**src/rtl/seq_signed_divider_pkg.sv**
```systemverilog
// Shared definitions for the sequential signed divider: FSM encoding,
// counter sizing and the conditional two's-complement negate used for sign fix-up.
package seq_signed_divider_pkg;

  // Widest operand the negate helper handles (2*width for width up to 128).
  localparam int MAX_W = 256;

  typedef enum logic [2:0] {
    S_IDLE,
    S_PREP,
    S_ITER,
    S_FIX,
    S_DONE
  } state_e;

  function automatic int cnt_width(input int w);
    return $clog2(2 * w + 1);
  endfunction

  // Callers zero/sign-extend into MAX_W and truncate the result; the low bits
  // of a MAX_W negation equal the negation modulo any narrower power of two.
  function automatic logic [MAX_W-1:0] cond_negate(input logic neg,
                                                   input logic [MAX_W-1:0] v);
    return neg ? (~v + MAX_W'(1)) : v;
  endfunction

endpackage

```
**src/rtl/seq_signed_divider_step.sv**
```systemverilog
// One radix-2 restoring division step: shift in a dividend bit, trial-subtract
// the divisor magnitude, keep or restore.
module div_restoring_step #(
  parameter int width = 128
) (
  input  logic [width:0] rem_i,
  input  logic           bit_i,
  input  logic [width:0] dvs_i,
  output logic [width:0] rem_o,
  output logic           qbit_o
);

  logic [width:0]   shifted;
  logic [width+1:0] diff;

  // The partial remainder stays below |d| <= 2^(width-1), so the shifted value
  // always fits in width+1 bits and the top rem_i bit is known zero.
  assign shifted = (width+1)'({rem_i, bit_i});
  assign diff    = {1'b0, shifted} - {1'b0, dvs_i};
  assign qbit_o  = ~diff[width+1];
  assign rem_o   = qbit_o ? (width+1)'(diff) : shifted;

endmodule

```
**src/rtl/seq_signed_divider.sv**
```systemverilog
// Iterative signed divider: 2*width-bit dividend by width-bit divisor, restoring
// division on magnitudes over 2*width cycles followed by a sign fix-up.
module seq_signed_divider
  import seq_signed_divider_pkg::*;
#(
  parameter int width = 128
) (
  input  logic                 clk,
  input  logic                 reset,
  input  logic [2*width-1:0]   n,
  input  logic [width-1:0]     d,
  input  logic                 enable,
  output logic [2*width-1:0]   q,
  output logic [width-1:0]     r,
  output logic                 done,
  output logic                 busy,
  output logic                 div_by_zero,
  output logic                 overflow
);

  localparam int DW = 2 * width;
  localparam int CW = cnt_width(width);
  localparam logic [CW-1:0] LAST_ITER = CW'(DW - 1);
  localparam logic [DW-1:0] N_MIN     = {1'b1, {(DW-1){1'b0}}};

  state_e           state_q, state_d;
  logic [DW-1:0]    n_q, n_d;
  logic [width-1:0] d_q, d_d;
  logic [DW-1:0]    dvd_q, dvd_d;
  logic [width:0]   dvs_q, dvs_d;
  logic [width:0]   rem_q, rem_d;
  logic [DW-1:0]    quo_q, quo_d;
  logic [CW-1:0]    cnt_q, cnt_d;
  logic             qneg_q, qneg_d;
  logic             rneg_q, rneg_d;
  logic [DW-1:0]    q_q, q_d;
  logic [width-1:0] r_q, r_d;
  logic             dbz_q, dbz_d;
  logic             ovf_q, ovf_d;

  logic [width:0]   step_rem;
  logic             step_qbit;
  logic             is_dbz, is_ovf;

  div_restoring_step #(.width(width)) u_step (
    .rem_i  (rem_q),
    .bit_i  (dvd_q[DW-1]),
    .dvs_i  (dvs_q),
    .rem_o  (step_rem),
    .qbit_o (step_qbit)
  );

  assign is_dbz = (d_q == '0);
  assign is_ovf = (n_q == N_MIN) && (d_q == '1);

  // NOTE: every signal written here gets a default first, so no path can infer a latch.
  always_comb begin
    state_d = state_q;
    n_d     = n_q;
    d_d     = d_q;
    dvd_d   = dvd_q;
    dvs_d   = dvs_q;
    rem_d   = rem_q;
    quo_d   = quo_q;
    cnt_d   = cnt_q;
    qneg_d  = qneg_q;
    rneg_d  = rneg_q;
    q_d     = q_q;
    r_d     = r_q;
    dbz_d   = dbz_q;
    ovf_d   = ovf_q;

    unique case (state_q)
      S_IDLE: begin
        if (enable) begin
          n_d     = n;
          d_d     = d;
          state_d = S_PREP;
        end
      end
      S_PREP: begin
        dvd_d   = DW'(cond_negate(n_q[DW-1], MAX_W'(n_q)));
        dvs_d   = (width+1)'(cond_negate(d_q[width-1], MAX_W'({d_q[width-1], d_q})));
        qneg_d  = n_q[DW-1] ^ d_q[width-1];
        rneg_d  = n_q[DW-1];
        rem_d   = '0;
        cnt_d   = '0;
        state_d = S_ITER;
      end
      S_ITER: begin
        rem_d = step_rem;
        quo_d = {quo_q[DW-2:0], step_qbit};
        dvd_d = dvd_q << 1;
        cnt_d = cnt_q + CW'(1);
        if (cnt_q == LAST_ITER) state_d = S_FIX;
      end
      S_FIX: begin
        dbz_d = is_dbz;
        ovf_d = is_ovf;
        if (is_dbz) begin
          q_d = '1;
          r_d = n_q[width-1:0];
        end else begin
          // Overflow needs no special case: the magnitude 2^(DW-1) wraps by itself.
          q_d = DW'(cond_negate(qneg_q, MAX_W'(quo_q)));
          r_d = width'(cond_negate(rneg_q, MAX_W'(width'(rem_q))));
        end
        state_d = S_DONE;
      end
      S_DONE:  state_d = S_IDLE;
      default: state_d = S_IDLE;
    endcase
  end

  // NOTE: state is updated with non-blocking assignments so every flop samples pre-edge values.
  always_ff @(posedge clk) begin
    if (reset) begin
      state_q <= S_IDLE;
      q_q     <= '0;
      r_q     <= '0;
      dbz_q   <= 1'b0;
      ovf_q   <= 1'b0;
    end else begin
      state_q <= state_d;
      q_q     <= q_d;
      r_q     <= r_d;
      dbz_q   <= dbz_d;
      ovf_q   <= ovf_d;
    end
  end

  // NOTE: working datapath registers carry no reset; each is loaded in IDLE or PREP before use.
  always_ff @(posedge clk) begin
    n_q    <= n_d;
    d_q    <= d_d;
    dvd_q  <= dvd_d;
    dvs_q  <= dvs_d;
    rem_q  <= rem_d;
    quo_q  <= quo_d;
    cnt_q  <= cnt_d;
    qneg_q <= qneg_d;
    rneg_q <= rneg_d;
  end

  assign q           = q_q;
  assign r           = r_q;
  assign div_by_zero = dbz_q;
  assign overflow    = ovf_q;
  assign done        = (state_q == S_DONE);
  assign busy        = (state_q != S_IDLE);

endmodule

```
**config.mk**
```make
export PLATFORM = ihp-sg13g2
export DESIGN_NAME = seq_signed_divider
export DESIGN_NICKNAME = d
export VERILOG_FILES = /design/src/rtl/seq_signed_divider_pkg.sv /design/src/rtl/seq_signed_divider_step.sv /design/src/rtl/seq_signed_divider.sv
export SDC_FILE = /design/constraint.sdc
export NUM_CORES = 2
export LEC_CHECK = 0
export ABC_CLOCK_PERIOD_IN_PS = 10100
export BUFFER_PORTS_ARGS = -buffer_cell sg13g2_buf_2
export CORE_AREA = 20 20 582 585
export DETAILED_ROUTE_END_ITERATION = 8
export DIE_AREA = 0 0 602 605
export GPL_TIMING_DRIVEN = 0
export PLACE_DENSITY = 0.75
export SYNTH_ARGS = -nofsm -noshare
export SYNTH_HDL_FRONTEND = slang
export SYNTH_SLANG_ARGS = --single-unit
```
**constraint.sdc**
```tcl
create_clock -name clk -period 10.1 [get_ports clk]
set_clock_uncertainty 0.15 [all_clocks]
set_input_delay 0.505 -clock clk [delete_from_list [all_inputs] [get_ports clk]]
set_output_delay 0.505 -clock clk [all_outputs]
set_load 0.02 [all_outputs]
```
==> impl_summary.md <==
Final layout
From synthesis to final layout, the design area changed by 22.7%. The library cell used most frequently in the layout, excluding fill and tap cells, is sg13g2_buf_1. Leaving out fill and tap cells, the most frequent cells in the layout are sg13g2_buf_1 (2096), sg13g2_dfrbpq_1 (1553), sg13g2_tiehi (1553), sg13g2_o21ai_1 (1072), sg13g2_nand2_1 (918). The layout cell share with drive strength beyond 1 is 0.0856. The net count of the finished layout is 15000. Fill cells in the final layout number 15000. The area used by sequential logic in the layout is 76100 um2.

In the final layout, the multi-input gates occupy 80600 um2. The final cell area excluding filler cells is 212000 um2.

Synth
Summing every instance area after synthesis gives roughly 170000 um2. In this run the mean area of a mapped cell was 15.6 um2. Ranked by total cell area, the synthesized netlist is headed by sg13g2_dfrbpq_1 (44%), sg13g2_mux2_1 (8.9%), sg13g2_buf_1 (6.6%). Summed over all instances, the cell type with the most area after synthesis is sg13g2_dfrbpq_1. The share of the synthesized area in the top cell type is 0.440. After synthesis the netlist holds a flip-flop and latch count of 1553. The cell count after synthesis is approximately 11000.

The unique cell type count in the Yosys netlist is 37. For this run, the register share of the synthesized area comes to 0.440. For this run, the number of Yosys warnings is 1.

STA
The headroom to the max-slew limit is 0.693. The worst-margin pin slew is 0.769 ns. Setup repair after global routing left no endpoint under its margin. The final sum of negative setup slack is 0 ns. The number of max-fanout violations in the final report is 4.

The max-slew violation count is 0. The smallest clock period supported by the final layout is computed as ~5.2 ns. The maximum frequency from static timing analysis is 191 MHz.

In the finished design, the share of the clock period the worst path needs comes to 0.518. The hold violation count in the final report is 0. The final count of negative-setup-slack endpoints is 0.

Route
The final routed DRC violation total is 0. Dividing the detail-routed wire length by the instance count gives 33.8 um. In the routed layout, each cell is associated on average with a via count of 6.14.

Summed over all layers, the routed wires come to 493000 um. The routed via count is 89500. The DRC violation total after the first TritonRoute iteration is approximately 7500. Once detail routing completed, the nets flagged for antenna violations numbered 0.

For this run, the detailed router's first-pass iteration total came to 5.

Die
The die is about 600 um wide. Pin placement for this block handled 775 I/O pins. The core region is 314000 um2. The number of rows created at floorplan is between 100 and 150. The effective utilization at floorplan is 0.551. The chip height is 605 um.

The number of tap cells added at floorplan is 0. The total die area is 364000 um2.

GRT
The number of antenna violations at the first check in global routing is 10. Entering global routing, the biggest net connects 17 pins. The number of global-route vias before repair was 85000. For this run, the total global-route usage over all layers was measured as 0.167. The first global-routing pass estimated ~700000 um of wire. The total overflow left after global routing is 0.

Clock tree
Clock-pin slew was measured on the worst setup and hold paths at about 0.030 ns. The number of setup buffers added after CTS is 0. TritonCTS built the clock tree. Counting every sink on the clock net gives ~1600. The root buffer selected by CTS is sg13g2_buf_16. Clock tree synthesis inserted a total of 244 buffers.

No sink is reached through more buffers than the 4 on the longest clock path. The clock reaches the later pin of the worst-skew pair after 0.46 ns. CTS built an H-tree with a depth of 5.

Status
The checks that failed: fanout limit. The run finished, with violations left.

Placement
Summed over all nets, the half-perimeter wirelength after detailed placement is 400000 um. The congestion estimate from routability-driven global placement came to around 0.6. Buffers placed on the I/O ports in this run total about 770. The placed instances occupy a cell area of a little under 200000 um2.

Power and ir drop
The analysis attributes to cell leakage a power of 7.79 uW. For this design the ratio of total power to cell area is 118 nW/um2. The worst supply voltage drop on vdd is 5.30 mV.

Critical path
The number of cells on the worst reg-to-reg path is 31. Together, buffers and inverters on the worst path number 15. In this run the worst path has a maximum fanout of 8. Data arrives at the worst endpoint at between 5 and 6 ns. The critical path starts at d_q[3]. The reg-to-reg critical path endpoint is r[114]. The setup slack of the worst register-to-register path is 4.87 ns.

The slowest stage of the critical path belongs to the cell sg13g2_buf_1. The cell count along the critical path is 31. The worst setup path is launched from a flip-flop. The data required time of the critical path is 10.27 ns.

The worst register-to-register path begins at d_q[3]. On the worst path, the slowest cell contributes a delay of between 0.3 and 0.4 ns. In this design, the critical path's most frequently occurring cell is sg13g2_buf_4. The startpoint-to-endpoint class of the critical path is flip-flop to flip-flop. The critical path's top delay family is simple AND/OR/NAND/NOR gates. STA classifies the critical path endpoint as a flip-flop.

Worst hold path
Counting instances, the worst hold path has a depth of 2. The startpoint of the worst hold path is quo_q[7]. The hold path endpoint is quo_q[8].

The path class of the tightest hold or removal check is flip-flop to flip-flop.

Job
The count of maximum capacitance violations is 0.
## Yosys cell counts
cell type	n
sg13g2_buf_1	1576
sg13g2_dfrbpq_1	1553
sg13g2_o21ai_1	1072
sg13g2_nand2_1	918
sg13g2_nor2_1	886
sg13g2_mux2_1	851
sg13g2_xor2_1	586
sg13g2_nor3_1	494
sg13g2_xnor2_1	493
sg13g2_inv_1	449
sg13g2_a21oi_1	351
sg13g2_nand2b_1	233
sg13g2_or2_1	210
sg13g2_a221oi_1	203
sg13g2_a22oi_1	153
sg13g2_nor2b_1	144
sg13g2_nor4_1	132
sg13g2_nand3_1	118
sg13g2_nand3b_1	98
sg13g2_nand4_1	89
sg13g2_or3_1	85
sg13g2_buf_2	75
sg13g2_and2_1	65
sg13g2_or4_1	64
sg13g2_buf_4	51
sg13g2_a21o_1	44
sg13g2_buf_8	37
sg13g2_nor2_2	25
sg13g2_and3_1	17
sg13g2_a21oi_2	14
sg13g2_nor4_2	13
sg13g2_and4_1	10
sg13g2_buf_16	4
sg13g2_nor3_2	4
sg13g2_nand2_2	1
sg13g2_nor2b_2	1
sg13g2_tiehi	1
## worst reg2reg max path: cells and delay by family (launching register included)
family / cells / stage delay, ns
AO/OA/AOI/OAI: 1 / 0.11
buffers and inverters: 15 / 2.12
flip-flops: 1 / 0.17
AND/OR/NAND/NOR: 15 / 2.55
## state kept, by name, summed over array words and instances, names as in the netlist
signal,count
rem_q,128
dvs_q,129
overflow,1
dvd_q,256
r,128
state_q,3
q,256
rneg_q,1
d_q,128
quo_q,256
div_by_zero,1
qneg_q,1
cnt_q,9
n_q,256
## report_power, final
group	total [uW]	switching, uW	internal, uW
clock	5530	1950	3570
sequential	10300	302	10000
combinational	9150	5520	3630
## through the flow
stage	hold WS (ns)	total power [uW]	std cells	util	setup slack [ns]
after global routing	-0.00618	26000	14600	0.675	4.60
after floorplan	0.112	16600	12700	-	6.40
final	0.128	25000	14600	0.676	4.87
after global placement	0.121	18700	13400	0.609	5.33
after CTS	0.000351	24800	14500	0.674	4.88
after detailed placement	0.129	19200	14000	0.621	4.93
## layer usage
metal | GRT usage | routed length [um]
Metal3 | 0.251 | 204000
Metal2 | 0.394 | 233000
Metal5 | 0.00453 | 4280
Metal4 | 0.0340 | 51300
## worst max path at each step
stage / to / slack (ns)
final: r[114] / 4.87
after global routing: r[114] / 4.60
after detailed placement: q[49] / 4.93
after CTS: r[74] / 4.88
after global placement: r[60] / 5.33
after floorplan: r[45] / 6.40
## final cells by class
class | count | area share
tie cells | 1553 | 0.0531
flip-flops and latches | 1553 | 0.358
inverters | 449 | 0.0115
multi-input cells | 7374 | 0.380
clock inverters | 1 | 0.0000256
plain buffers | 1743 | 0.0655
repair buffers | 1651 | 0.0783
diodes | 13 | 0.000333
clock buffers | 248 | 0.0530
## cells by family after synthesis
family          synth area share
compound gates             0.106
mux                       0.0892
flops                      0.440
xor+xnor                  0.0905
other cells            0.0000419
buf+inv                   0.0945
simple gates               0.180
## timing repair
| action | in CTS | in global routing |
|---|---|---|
| endpoints found under the setup margin | 0 | 0 |
| hold buffers | 329 | 28 |
| resized for setup | 0 | 0 |
| hold endpoints to repair | 329 | 28 |
No activity file was read; power rests on OpenSTA's default activity.
